## src/rtl/mem_bus_if.sv

```systemverilog
// Bridges the instruction decoder's single-access memory requests onto a
// req/ack external bus, with a timeout abort and a read/write conflict error.
module mem_bus_if #(
   parameter int unsigned TIMEOUT  = 16,
   parameter logic [15:0] ERR_DATA = 16'hFFFF
) (
   input  logic        i_clk,
   input  logic        i_rst_n,
   input  logic        i_mem_rd,
   input  logic        i_mem_wr,
   input  logic [15:0] i_addr,
   input  logic [15:0] i_wdata,
   output logic        o_stall,
   output logic [15:0] o_rdata,
   output logic        o_rdata_valid,
   output logic        o_err,
   output logic        o_bus_req,
   output logic        o_bus_we,
   output logic [15:0] o_bus_addr,
   output logic [15:0] o_bus_wdata,
   input  logic        i_bus_ack,
   input  logic [15:0] i_bus_rdata
);

   typedef enum logic [1:0] {
      IDLE = 2'd0,
      WAIT = 2'd1,
      DONE = 2'd2
   } state_t;

   localparam logic [7:0] TIMEOUT_CNT = TIMEOUT[7:0];

   state_t      state_reg, state_next;
   logic [7:0]  cnt_reg, cnt_next;
   logic        bus_req_reg, bus_req_next;
   logic        bus_we_reg, bus_we_next;
   logic [15:0] bus_addr_reg, bus_addr_next;
   logic [15:0] bus_wdata_reg, bus_wdata_next;
   logic [15:0] rdata_reg, rdata_next;
   logic        rdata_valid_reg, rdata_valid_next;
   logic        err_reg, err_next;

   // State register
   always_ff @(posedge i_clk or negedge i_rst_n) begin
      if (!i_rst_n) begin
         state_reg <= IDLE;
      end else begin
         state_reg <= state_next;
      end
   end

   // Datapath and output registers; every output except o_stall is registered
   always_ff @(posedge i_clk or negedge i_rst_n) begin
      if (!i_rst_n) begin
         cnt_reg         <= 8'd0;
         bus_req_reg     <= 1'b0;
         bus_we_reg      <= 1'b0;
         bus_addr_reg    <= 16'd0;
         bus_wdata_reg   <= 16'd0;
         rdata_reg       <= 16'd0;
         rdata_valid_reg <= 1'b0;
         err_reg         <= 1'b0;
      end else begin
         cnt_reg         <= cnt_next;
         bus_req_reg     <= bus_req_next;
         bus_we_reg      <= bus_we_next;
         bus_addr_reg    <= bus_addr_next;
         bus_wdata_reg   <= bus_wdata_next;
         rdata_reg       <= rdata_next;
         rdata_valid_reg <= rdata_valid_next;
         err_reg         <= err_next;
      end
   end

   always_comb begin
      state_next       = state_reg;
      cnt_next         = cnt_reg;
      bus_req_next     = bus_req_reg;
      bus_we_next      = bus_we_reg;
      bus_addr_next    = bus_addr_reg;
      bus_wdata_next   = bus_wdata_reg;
      rdata_next       = rdata_reg;
      rdata_valid_next = 1'b0;
      err_next         = 1'b0;

      case (state_reg)
         IDLE: begin
            if (i_mem_rd ^ i_mem_wr) begin
               state_next     = WAIT;
               cnt_next       = 8'd1;
               bus_req_next   = 1'b1;
               bus_we_next    = i_mem_wr;
               bus_addr_next  = i_addr;
               bus_wdata_next = i_wdata;
            end else if (i_mem_rd && i_mem_wr) begin
               state_next = DONE;
               err_next   = 1'b1;
            end
         end

         WAIT: begin
            // Ack is tested before the timeout so a same-cycle ack completes normally
            if (i_bus_ack) begin
               state_next   = DONE;
               cnt_next     = 8'd0;
               bus_req_next = 1'b0;
               if (!bus_we_reg) begin
                  rdata_next       = i_bus_rdata;
                  rdata_valid_next = 1'b1;
               end
            end else if (cnt_reg == TIMEOUT_CNT) begin
               state_next   = DONE;
               cnt_next     = 8'd0;
               bus_req_next = 1'b0;
               err_next     = 1'b1;
               if (!bus_we_reg) begin
                  rdata_next       = ERR_DATA;
                  rdata_valid_next = 1'b1;
               end
            end else begin
               cnt_next = cnt_reg + 8'd1;
            end
         end

         DONE: begin
            state_next = IDLE;
            cnt_next   = 8'd0;
         end

         default: begin
            state_next   = IDLE;
            cnt_next     = 8'd0;
            bus_req_next = 1'b0;
         end
      endcase
   end

   // Stall covers the request cycle and all of WAIT; DONE releases the decoder
   always_comb begin
      o_stall = 1'b0;
      case (state_reg)
         IDLE:    o_stall = i_mem_rd | i_mem_wr;
         WAIT:    o_stall = 1'b1;
         default: o_stall = 1'b0;
      endcase
   end

   assign o_rdata       = rdata_reg;
   assign o_rdata_valid = rdata_valid_reg;
   assign o_err         = err_reg;
   assign o_bus_req     = bus_req_reg;
   assign o_bus_we      = bus_we_reg;
   assign o_bus_addr    = bus_addr_reg;
   assign o_bus_wdata   = bus_wdata_reg;

endmodule

```

## config.mk

```make
export PLATFORM = ihp-sg13g2
export DESIGN_NAME = mem_bus_if
export DESIGN_NICKNAME = d
export VERILOG_FILES = /design/src/rtl/mem_bus_if.sv
export SDC_FILE = /design/constraint.sdc
export NUM_CORES = 1
export LEC_CHECK = 0
export BUFFER_PORTS_ARGS = -buffer_cell sg13g2_buf_1
export CAP_MARGIN = 20
export CORE_ASPECT_RATIO = 1.25
export CORE_UTILIZATION = 28
export DETAILED_ROUTE_END_ITERATION = 8
export GPL_TIMING_DRIVEN = 1
export HOLD_SLACK_MARGIN = 0.08
export PLACE_DENSITY_LB_ADDON = 0.2
export REMOVE_ABC_BUFFERS = 1
export SLEW_MARGIN = 20
export SYNTH_ARGS = -nofsm -noshare
export SYNTH_HDL_FRONTEND = slang
export SYNTH_SLANG_ARGS = --single-unit
```

## constraint.sdc

```tcl
create_clock -name i_clk -period 2.3 [get_ports i_clk]
set_clock_uncertainty 0.05 [all_clocks]
set_input_delay 0.23 -clock i_clk [delete_from_list [all_inputs] [get_ports i_clk]]
set_output_delay 0.23 -clock i_clk [all_outputs]
set_load 0.005 [all_outputs]
```

# Word level (Yosys, flattened, before mapping)
# Index checks and enable logic that the tools add are counted.
totals:
  regBits: 62
  inputBits: 53
  output_inout_bits: 53
  word_cells: 54
classes:
  n_addsub: 1
  n_eq_ne: 6
  n_mux: 27
  bitwise_logic: 4
  reduce_logical: 7
op_table:
  columns: ["op", "count"]
  rows:
  - ["2-to-1 mux 16 bit", 4]
  - ["2-to-1 mux 8 bit", 3]
  - ["one-hot mux 8 bit (2 select lines)", 1]
  - ["2-to-1 mux 1 bit", 11]
  - ["adder 8 x 1 -> 8 bit, second input constant", 1]
  - ["== test 8 x 5 -> 1 bit, second input constant", 1]
  - ["2-to-1 mux 2 bit", 4]
  - ["inequality test 3 bit, second input constant", 2]
  - ["AND reduction 3 bit", 2]
  - ["one-hot mux 1 bit (2 select lines)", 2]
  - ["one-hot mux 2 bit (2 select lines)", 1]
  - ["AND reduction 2 bit", 2]
  - ["one-hot mux 1 bit (3 select lines)", 1]
  - ["== test 2 x 1 -> 1 bit, second input constant", 1]
  - ["== test 2 bit, second input constant", 1]
  - ["logical NOT 2 bit", 1]
  - ["inequality test 2 bit, second input constant", 1]
  - ["NOT 1 bit", 2]
  - ["nonzero test 2 bit", 1]
  - ["logical AND 1 bit", 1]
  - ["OR 1 bit", 1]
  - ["XOR 1 bit", 1]

# Logic depth before layout (Yosys ltp)
# Gate-level depths: netlist of the first run.
logic_depth:
  word_depth: 4
  mapped_depth: 7
  ltp_nobuf: 4

# Worst setup path before layout of the first run
# No wires, ideal clock.
synth_timing:
  path_kind: "register -> register"
  startpoint: "register cnt_reg[0]"
  endpoint: "register cnt_reg[7]"
  setup_time_ns: 0.119
  t_arrival_ns: 0.898
  t_required_ns: 2.131
  setup_slack_ns: 1.233
  path_stages_with_launch: 6
  path_buffers: 1
  synth_period_minus_slack_ns: 1.067
  path_cell_list: "dfrbpq_1 and4_2 buf_2 nand4_1 a21o_1 a21o_1"
synth_between:
  elab_chain_len: 4
  word_cells_on_any_way: 5
  cone_classes: "1 x add/sub; 1 x eq/ne; 3 x mux"
synth_lines:
  columns: ["item", "line_no", "text"]
  rows:
  - ["start, declared", "34", "logic [7:0] cnt_reg, cnt_next;"]
  - ["start signal, assigned", "64", "cnt_reg <= cnt_next;"]
  - ["adder 8 x 1 -> 8 bit / == test 8 x 5 -> 1 bit (equally long branches)", "121, 111", null]
  - ["2-to-1 mux 8 bit *", "111", "end else if (cnt_reg == TIMEOUT_CNT) begin"]
  - ["2-to-1 mux 8 bit *", "103", "if (i_bus_ack) begin"]
  - ["one-hot mux 8 bit (2 select lines) *", "86", "case (state_reg)"]
# Mark *: on every way between the ends. The rest lies on a longest branch, timed or not.
# A chain may end at the register's enable or synchronous reset.

# Worst setup path after layout of the first run
layout_timing:
  startpoint: "register cnt_reg[2]"
  endpoint: "register rdata_reg[14], in the netlist o_rdata[14]"
layout_between:
  elab_chain_len: 3
layout_lines:
  columns: ["item", "line_no", "text"]
  rows:
  - ["== test 8 x 5 -> 1 bit", "111", null]
  - ["nonzero test 2 bit (no line)", null, null]
  - ["AND reduction 3 bit (no line)", null, null]
  - ["end signal, assigned", "69", "rdata_reg <= rdata_next;"]
  - ["end, declared", "39", "logic [15:0] rdata_reg, rdata_next;"]
# No other way between the ends.

==> impl_metrics.csv, run 1 <==
group,metric,value,unit
status,status,"finished with violations",
status,failed_checks,"max-fanout violations",
hold_path,hp-class,"in -> reg",
clocking,cts_tree,"done",
worst_setup_path,cp_slowest_cell,"and4_1",
floorplan,ios,106,
clocking,clock_sinks,62,
worst_setup_path,path_cells,"nor4_2, and4_1, o21ai_1, buf_1, a21oi_1",
floorplan,die_w,153,µm
final_layout,fin_nets,451,
sta,final.setup.tns,0,ns
yosys,synth_area_leaders,"dfrbpq_1 (63%), mux2_1 (12%), nor2_1 (3.2%)",
sta,hold_viol_final,0,
clocking,cts_root_buf,"buf_8",
detailed_routing,final_antenna_net_count,0,
yosys,synthDistinctLibCells,29,
flow_run,cap_violations,0,
sta,tightest_slew,0.369,ns
grt,grt_usage,0.0518,
power_and_ir_drop,p_leak,668,nW
final_layout,area_delta_synth_final,46.7,%
worst_setup_path,critical_path.max_fanout,7,
final_layout,fillers,996,
power_and_ir_drop,p_total,0.00454,W
detailed_routing,drt_iter0_markers,51,
power_and_ir_drop,netSwitchingPower,0.000926,W
final_layout,regArea,3040,µm²
yosys,yosys_warnings,1,
worst_setup_path,worstSetupEndpointType,"flop",
grt,grt_pass1_wl,15.8,mm
floorplan,dieArea,27800,µm²
yosys,synth_top_area_frac,0.628,
place,gp_congestion,0.535,
sta,max_freq,735,MHz
sta,period_minus_slack,1.36,ns
yosys,ys.flop_type,"dfrbpq_1",
power_and_ir_drop,power_frac_comb,0.194,
final_layout,antennaDiodeCount,0,
sta,drv_fanout,1,
worst_setup_path,critical_path_class,"reg -> reg",
final_layout,layout-drive-gt1-share,0.0829,
floorplan,std_cell_rows,38,
detailed_routing,wl_per_cell,25.7,µm
power_and_ir_drop,power_density,640,nW/µm²
clocking,clk_pin_slew,0.03,ns
power_and_ir_drop,switching_share,0.204,
yosys,ys_seq_elements,62,
clocking,cts_resized,0,
place,portBuffers,105,
worst_setup_path,arrival,1.47,ns
detailed_routing,wirelength,10.2,mm
worst_setup_path,worst-endpoint-required,2.41,ns
grt,grt_max_degree,17,
sta,setup_viol_count_final,0,
grt,antenna_found_initial,0,
clocking,clock_latency,0.29,ns
floorplan,die_h,182,µm
clocking,numCtsBuffers,17,
worst_setup_path,worst-path-buf-inv,1,
sta,timing.hold.ws,0.0859,ns
sta,rsz0062_at_grt,"no",
detailed_routing,vias,2064,
floorplan,taps,0,
yosys,synth_area_per_cell,22.1,µm²
place,place_hpwl,7.80,mm
sta,relSlewSlack,0.853,
detailed_routing,drc,0,
worst_setup_path,cpPeakStageDelay,0.28,ns
final_layout,finish.instance_area,7090,µm²
final_layout,multiInputGateArea,1510,µm²
power_and_ir_drop,pwr-share-seq,0.491,
sta,period_share,0.591,
worst_setup_path,startpoint_type,"flop",
grt,first_global_vias,2327,
yosys,synth_cells,219,
grt,gr-total-overflow,0,
clocking,cts_buffer_depth,2,
sta,drv_slew,0,
yosys,synth_area,4840,µm²
worst_setup_path,crit_family,"simple AND/OR/NAND/NOR gates",
yosys,ys_seq_area_frac,0.628,
clocking,h-tree-depth,4,
detailed_routing,drt_pass1_iterations,4,
power_and_ir_drop,power_frac_clock,0.315,
power_and_ir_drop,vdd_drop_max,8.27,mV
yosys,synth_top_cell_by_area,"dfrbpq_1",
place,dpl_cell_area,5580,µm²
floorplan,core,16800,µm²
floorplan,initial_core_util,0.287,
power_and_ir_drop,power.internal,0.00361,W
detailed_routing,avgViaCountPerCell,5.19,
cells by family (layout without fill, tap and decap cells):
| group | count (synthesis) | count (layout) | synth area share |
|---|---|---|---|
| and+or+nand+nor | 55 | 55 | 0.107 |
| buffers and inverters | 34 | 213 | 0.0600 |
| xor gates and xnor gates | 1 | 1 | 0.00300 |
| DFF | 62 | 62 | 0.628 |
| muxes | 33 | 33 | 0.124 |
| AOI/OAI and AO/OA | 34 | 34 | 0.0784 |
per-stage QoR:
stage	worst slack (ns)	cells	utilization
finish	0.940	398	0.422
floorplan	0.744	207	-
global placement	0.887	333	0.332
CTS	0.909	394	0.418
global route	0.809	398	0.422
detailed placement	0.807	333	0.332
path summary, 6_finish.rpt:
| kind | slack, ns | to | startpoint | cells after the start |
|---|---|---|---|---|
| min | 0.09 | o_bus_addr[10]$_DFFE_PN0P_ | i_addr[10] | 2 |
| min reg2reg | 0.23 | o_rdata[11]$_DFFE_PN0P_ | o_rdata[11]$_DFFE_PN0P_ | 2 |
| max in group asynchronous | 1.52 | o_bus_addr[15]$_DFFE_PN0P_ | i_rst_n | 3 |
| max | 0.94 | o_rdata[14]$_DFFE_PN0P_ | cnt_reg[2]$_DFFE_PN0P_ | 5 |
| max reg2reg | 0.94 | o_rdata[14]$_DFFE_PN0P_ | cnt_reg[2]$_DFFE_PN0P_ | 5 |
| min in group asynchronous | 0.16 | o_rdata[11]$_DFFE_PN0P_ | i_rst_n | 1 |
timing repair:
action,CTS,global route
hold buffers,42,4
setup buffers,0,0
endpoints found under the hold margin,42,4
cell type report:
cell class	instances	share of cell area
flip-flops and latches	62	0.428
multi-input cells	123	0.213
clock buffers	17	0.106
clock inverters	2	0.00153
repair buffers	172	0.235
inverters	22	0.0169
worst reg2reg max path: stages (launching register included):
cell and delay [ns]:
dfrbpq_1 0.21, nor4_2 0.15, and4_1 0.28, o21ai_1 0.23
buf_1 0.21, a21oi_1 0.10
metal layers:
metal / global-route usage / vias to the layer above / wire length, µm
Metal5: 0 / - / 0
Metal4: 0 / 0 / 20
Metal2: 0.137 / 904 / 5900
Metal3: 0.0773 / 8 / 4300
Metal1: - / 1152 / -
synthesized netlist by cell type (3+ instances only):
master	number
a21oi_2	9
buf_4	5
o21ai_1	7
inv_1	22
dfrbpq_1	62
buf_2	5
nor3_1	4
mux2_1	33
a21oi_1	12
nand2_1	7
nand4_1	3
nand2b_1	4
a21o_1	4
nor2_1	21
nand3b_1	4
cells in the final DEF, fill, tap and decap left out, types with 2 or more instances in the layout:
cell,count
a21o_1,4
a21oi_1,12
a21oi_2,9
and2_1,2
buf_1,125
buf_16,16
dfrbpq_1,62
dlygate4sd3_1,46
inv_1,24
mux2_1,33
nand2_1,7
nand2b_1,4
nand3_1,2
nand3b_1,4
nand4_1,3
nor2_1,21
nor3_1,4
o21ai_1,7
or4_2,2
power groups by stage:
stage	sequential [W]	combinational (W)	clock (W)
floorplan	0.00223	0.000470	0
finish	0.00223	0.000882	0.00143
global placement	0.00224	0.000854	0
CTS	0.00223	0.000908	0.00145
global route	0.00227	0.000992	0.00150
detailed placement	0.00224	0.000864	0
(Power assumes the default switching activity.)
==> run 2: changes to the inputs <==
--- a/config.mk
+++ b/config.mk
@@ -5,6 +5,7 @@
 export SDC_FILE = /design/constraint.sdc
 export NUM_CORES = 1
 export LEC_CHECK = 0
+export ABC_AREA = 1
 export BUFFER_PORTS_ARGS = -buffer_cell sg13g2_buf_1
 export CAP_MARGIN = 20
 export CORE_ASPECT_RATIO = 1.25
==> constraint.sdc (replaced) <==
create_clock -name i_clk -period 1.2 [get_ports i_clk]
set_clock_uncertainty 0.05 [all_clocks]
set_input_delay 0.12 -clock i_clk [delete_from_list [all_inputs] [get_ports i_clk]]
set_output_delay 0.12 -clock i_clk [all_outputs]
set_load 0.005 [all_outputs]
==> impl_metrics.csv, run 2 <==
group,metric,value,unit
hold_path,hold-path-cell-count,5,
yosys,synth_top_cells_by_count,"dfrbpq_1 (62), mux2_1 (33), nand2_1 (29)",
sta,hold_viol_final,0,
yosys,ys_seq_area_frac,0.651,
detailed_routing,drt_pass1_iterations,4,
sta,period_minus_slack,1.11,ns
final_layout,mostFrequentLayoutCell,"buf_1",
sta,relSlewSlack,0.915,
detailed_routing,vias,2071,
yosys,synth_area_leaders,"dfrbpq_1 (65%), mux2_1 (13%), nand2_1 (4.5%)",
yosys,ys.flop_type,"dfrbpq_1",
sta,period_share,0.927,
status,status,"finished with violations",
place,place_ws,0.0495,ns
worst_setup_path,cp_slowest_cell,"dlygate4sd3_1",
worst_setup_path,critical_path_class,"in -> reg",
floorplan,initial_core_util,0.291,
worst_setup_path,worst-endpoint-required,1.32,ns
worst_setup_path,critical_path.max_fanout,8,
yosys,yosys.area_share.simple,0.126,
final_layout,fin_nets,468,
detailed_routing,drc,0,
detailed_routing,drt_iter0_markers,61,
place,gp_congestion,0.516,
yosys,synth_compound_area_frac,0.0490,
final_layout,area_delta_synth_final,54.0,%
yosys,yosysMostFrequentCell,"dfrbpq_1",
worst_setup_path,worstSetupEndpointType,"flop",
clocking,clock_sinks,62,
yosys,synth_top_cell_by_area,"dfrbpq_1",
yosys,synth_cells,222,
worst_setup_path,worst-path-buf-inv,5,
worst_setup_path,path_cells,"dlygate4sd3_1, buf_1, xnor2_1, inv_1, nand2_1, buf_8, buf_2, mux2_1",
place,portBuffers,105,
sta,drv_slew,0,
worst_setup_path,startpoint_type,"primary input",
power_and_ir_drop,vdd_drop_max,46.8,mV
clocking,cts_tree,"done",
worst_setup_path,crit_cells,8,
grt,antenna_found_initial,0,
sta,rsz0062_at_grt,"no",
yosys,yosys_warnings,1,
yosys,synth_xor_area_frac,0.00622,
final_layout,mostFrequentLayoutCells,"buf_1 (119), dfrbpq_1 (62), dlygate4sd3_1 (50), mux2_1 (33), nand2_1 (28)",
sta,drv_fanout,1,
place,place_hpwl,7.86,mm
final_layout,fin_util,0.448,
yosys,synth_comb_area_leader,"multiplexers",
sta,setup_viol_count_final,0,
status,failed_checks,"max-fanout violations",
grt,grt_usage,0.0511,
sta,tightest_slew,0.214,ns
flow_run,cap_violations,0,
power_and_ir_drop,power_density,1220,nW/µm²
floorplan,taps,0,
power_and_ir_drop,p_total,0.00880,W
detailed_routing,wirelength,10.0,mm
worst_setup_path,arrival,1.23,ns
sta,timing.hold.ws,0.0960,ns
floorplan,core,16000,µm²
final_layout,antennaDiodeCount,0,
clocking,cts_buffer_depth,2,
clocking,clk_pin_slew,0.03,ns
worst_setup_path,crit_family,"buffers and inverters",
power_and_ir_drop,p_leak,612,nW
floorplan,dieArea,27000,µm²
yosys,synthDistinctLibCells,20,
grt,grt_max_degree,17,
sta,setup_slack,0.0878,ns
grt,grt_pass1_wl,15.2,mm
final_layout,fillers,949,
yosys,synthMuxAreaShare,0.128,
yosys,ys_seq_elements,62,
floorplan,die_h,179,µm
yosys,synth_top_area_frac,0.651,
clocking,numCtsBuffers,17,
floorplan,ios,106,
clocking,h-tree-depth,4,
final_layout,layout-drive-gt1-share,0.0867,
hold_path,hp-class,"in -> reg",
floorplan,std_cell_rows,37,
grt,first_global_vias,2268,
clocking,cts_root_buf,"buf_8",
sta,max_freq,899,MHz
grt,gr-total-overflow,0,
detailed_routing,wl_per_cell,24.2,µm
yosys,synth_area,4660,µm²
worst_setup_path,cpPeakStageDelay,0.36,ns
detailed_routing,avgViaCountPerCell,4.99,
floorplan,die_w,150,µm
clocking,clock_latency,0.28,ns
worst_setup_path,r2r_cells,7,
yosys,synth_area_per_cell,21.0,µm²
detailed_routing,final_antenna_net_count,0,
-- run 2: cell count changes in the layout (fill, tap and decap cells not counted), moves of 5 or more --
cell | before | now
a21oi_1 | 12 | 6
a21oi_2 | 9 | 0
buf_1 | 125 | 119
buf_2 | 1 | 8
nand2_1 | 7 | 28
nor2_1 | 21 | 26
o21ai_1 | 7 | 18
-- run 2: final timing paths --
path | from | to | slack (ns)
setup / recovery | i_mem_wr | o_bus_wdata[15]$_DFFE_PN0P_ | 0.09
hold / removal | i_mem_rd | o_err$_DFF_PN0_ | 0.1
setup reg to reg | cnt_reg[4]$_DFFE_PN0P_ | o_rdata[11]$_DFFE_PN0P_ | 0.12
hold reg to reg | o_bus_req$_DFFE_PN0P_ | o_bus_req$_DFFE_PN0P_ | 0.23
max in group asynchronous | i_rst_n | state_reg[1]$_DFFE_PN0P_ | 0.70
min in group asynchronous | i_rst_n | o_rdata[1]$_DFFE_PN0P_ | 0.11
-- run 2: timing repair --
| action | in CTS | in global routing |
|---|---|---|
| endpoints found under the setup margin | 0 | 23 |
| resized for setup | 0 | 9 |
| hold endpoints to repair | 52 | 0 |
| setup buffers | 0 | 1 |
| hold buffers | 50 | 0 |
-- run 2: routing by layer --
layer | track usage | wire length [µm] | vias to the layer above
Metal4 | 0 | 85 | 2
Metal1 | - | - | 1172
Metal3 | 0.0766 | 4130 | 20
Metal5 | 0 | 7 | -
Metal2 | 0.134 | 5820 | 877
-- run 2: worst reg2reg max path, stage by stage, from the launching register on --
cell      delay, ns
dfrbpq_1       0.21
inv_1          0.04
nor2_1         0.06
nand4_1        0.17
nand2_2        0.08
nand2_2        0.11
buf_2          0.14
o21ai_1        0.09
-- run 2: power by group --
group | switching (W) | total, W | internal, W
clock network | 0.000727 | 0.00272 | 0.00199
logic | 0.000748 | 0.00173 | 0.000984
registers | 0.000296 | 0.00434 | 0.00405
total | 0.00177 | 0.00880 | 0.00702
-- run 2: final cells by class --
| type | count | area [µm²] | area share |
|---|---|---|---|
| Clock inverter | 2 | 10.9 | 0.00152 |
| Clock buffer | 17 | 749 | 0.104 |
| Sequential cell | 62 | 3040 | 0.423 |
| Multi-Input combinational cell | 134 | 1450 | 0.201 |
| Inverter | 18 | 98.0 | 0.0136 |
| Timing Repair Buffer | 182 | 1840 | 0.257 |
-- run 2: logic make-up after synthesis --
group,count (synthesis)
flip-flops,62
AO/OA/AOI/OAI,25
AND/OR/NAND/NOR,74
buffers and inverters,26
XOR/XNOR,2
multiplexers,33
-- run 2: through the flow --
step | cell area (µm²) | cells | TNS [ns]
after floorplan | 4580 | 214 | -8.78
after global placement | 5580 | 345 | 0
after detailed placement | 5580 | 345 | 0
after CTS | 7150 | 414 | 0
after global routing | 7190 | 415 | 0
final | 7190 | 415 | 0
==> run 3: changes to the inputs <==
--- a/config.mk
+++ b/config.mk
@@ -5,7 +5,6 @@
 export SDC_FILE = /design/constraint.sdc
 export NUM_CORES = 1
 export LEC_CHECK = 0
-export ABC_AREA = 1
 export BUFFER_PORTS_ARGS = -buffer_cell sg13g2_buf_1
 export CAP_MARGIN = 20
 export CORE_ASPECT_RATIO = 1.25
==> impl_metrics.csv, run 3 (synthesis results as in run 1) <==
group,metric,value,unit
detailed_routing,avgViaCountPerCell,5.17,
final_layout,multiInputGateArea,1510,µm²
worst_setup_path,r2r_cells,5,
final_layout,fillers,978,
detailed_routing,drt_iter0_markers,43,
sta,max_freq,888,MHz
grt,grt_usage,0.0531,
place,gp_congestion,0.536,
grt,first_global_vias,2372,
detailed_routing,drc,0,
sta,rsz0062_at_grt,"no",
final_layout,fin_util,0.433,
floorplan,std_cell_rows,38,
clocking,numCtsBuffers,17,
grt,antenna_found_initial,0,
floorplan,initial_core_util,0.287,
worst_setup_path,worstSetupEndpointType,"flop",
final_layout,fin_nets,463,
floorplan,dieArea,27800,µm²
sta,setup_viol_count_final,0,
clocking,cts_setup_buffers,0,
final_layout,regArea,3040,µm²
grt,grt_pass1_wl,16.1,mm
clocking,h-tree-depth,4,
final_layout,layout-drive-gt1-share,0.115,
worst_setup_path,arrival,1.24,ns
place,portBuffers,105,
clocking,clk_pin_slew,0.03,ns
status,failed_checks,"max-fanout violations",
sta,hold_viol_final,0,
sta,period_share,0.938,
sta,period_minus_slack,1.13,ns
sta,final.setup.tns,0,ns
detailed_routing,drt_pass1_iterations,4,
worst_setup_path,r2r_end,"o_rdata[8]$_DFFE_PN0P_",
clocking,clock_sinks,62,
detailed_routing,wl_per_cell,25.4,µm
clocking,cts_root_buf,"buf_8",
worst_setup_path,reg2reg_slack,0.11,ns
grt,grt_max_degree,17,
worst_setup_path,startpoint_type,"primary input",
floorplan,die_w,153,µm
grt,gr-total-overflow,0,
floorplan,ios,106,
clocking,clock_latency,0.29,ns
sta,tightest_slew,0.229,ns
worst_setup_path,critical_path_class,"in -> reg",
sta,drv_fanout,1,
power_and_ir_drop,vdd_drop_max,14.0,mV
place,place_hpwl,7.89,mm
detailed_routing,wirelength,10.4,mm
detailed_routing,final_antenna_net_count,0,
worst_setup_path,worst-endpoint-required,1.32,ns
final_layout,mostFrequentLayoutCells,"buf_1 (120), dfrbpq_1 (62), dlygate4sd3_1 (50), mux2_1 (33), inv_1 (24)",
final_layout,antennaDiodeCount,0,
power_and_ir_drop,p_leak,662,nW
power_and_ir_drop,power_density,1210,nW/µm²
sta,drv_slew,0,
final_layout,area_delta_synth_final,50.7,%
floorplan,die_h,182,µm
worst_setup_path,r2r-start,"cnt_reg[1]$_DFFE_PN0P_",
clocking,cts_tree,"done",
worst_setup_path,critical_path.max_fanout,8,
final_layout,mostFrequentLayoutCell,"buf_1",
hold_path,hp-class,"in -> async",
status,status,"finished with violations",
flow_run,cap_violations,0,
sta,relSlewSlack,0.909,
clocking,cts_buffer_depth,2,
detailed_routing,vias,2121,
floorplan,taps,0,
floorplan,core,16800,µm²
[run 3: area by class of cell]
class | instances | share of cell area
clock buffers | 17 | 0.103
clock inverters | 2 | 0.00149
flip-flops and latches | 62 | 0.417
multi-input cells | 123 | 0.208
repair buffers | 184 | 0.255
inverters | 22 | 0.0164
[run 3: worst max-delay path by stage]
stage / cells past startpoint / endpoint / slack [ns] / startpoint
6_report: 7 / o_bus_wdata[14]$_DFFE_PN0P_ / 0.07 / i_mem_rd
5_1_grt: 5 / o_rdata[8]$_DFFE_PN0P_ / 0.003 / cnt_reg[3]$_DFFE_PN0P_
4_1_cts: 7 / o_bus_addr[13]$_DFFE_PN0P_ / 0.06 / i_mem_rd
3_5_place_dp: 5 / o_rdata[8]$_DFFE_PN0P_ / 0.12 / cnt_reg[1]$_DFFE_PN0P_
3_3_place_gp: 6 / o_bus_wdata[12]$_DFFE_PN0P_ / 0.15 / i_mem_wr
2_1_floorplan: 3 / o_bus_addr[0]$_DFFE_PN0P_ / -0.32 / state_reg[0]$_DFFE_PN0P_
[run 3: stage by stage]
step	setup WS [ns]	cell area (µm²)	hold WS (ns)	power [W]	std cells
after floorplan	-0.320	4660	0.167	0.00518	207
after global placement	0.147	5710	0.227	0.00602	342
after detailed placement	0.117	5710	0.230	0.00604	342
after CTS	0.0613	7280	0.134	0.00891	411
after global routing	0.00287	7280	0.158	0.00922	410
final	0.0739	7280	0.135	0.00880	410
[run 3: what timing repair did]
action / in CTS / in global routing
endpoints found under the setup margin: 0 / 5
hold endpoints to repair: 51 / 0
hold buffers: 50 / 0
resized for setup: 0 / 2
[run 3: critical path: stages]
cell,delay [ns]
dlygate4sd3_1,0.37
buf_1,0.10
xnor2_1,0.12
nand2b_2,0.13
buf_8,0.09
buf_2,0.13
mux2_1,0.18
[run 3: report_power, final]
| part | total (W) | switching (W) | internal, W |
|---|---|---|---|
| registers | 0.00426 | 0.000291 | 0.00397 |
| clock network | 0.00273 | 0.000733 | 0.00199 |
| logic | 0.00181 | 0.000767 | 0.00104 |
[run 3: routing by layer]
layer	global-route usage	vias to the layer above	routed length [µm]
Metal5	0	-	0
Metal2	0.137	937	5870
Metal1	-	1174	-
Metal4	0	0	57
Metal3	0.0824	10	4480
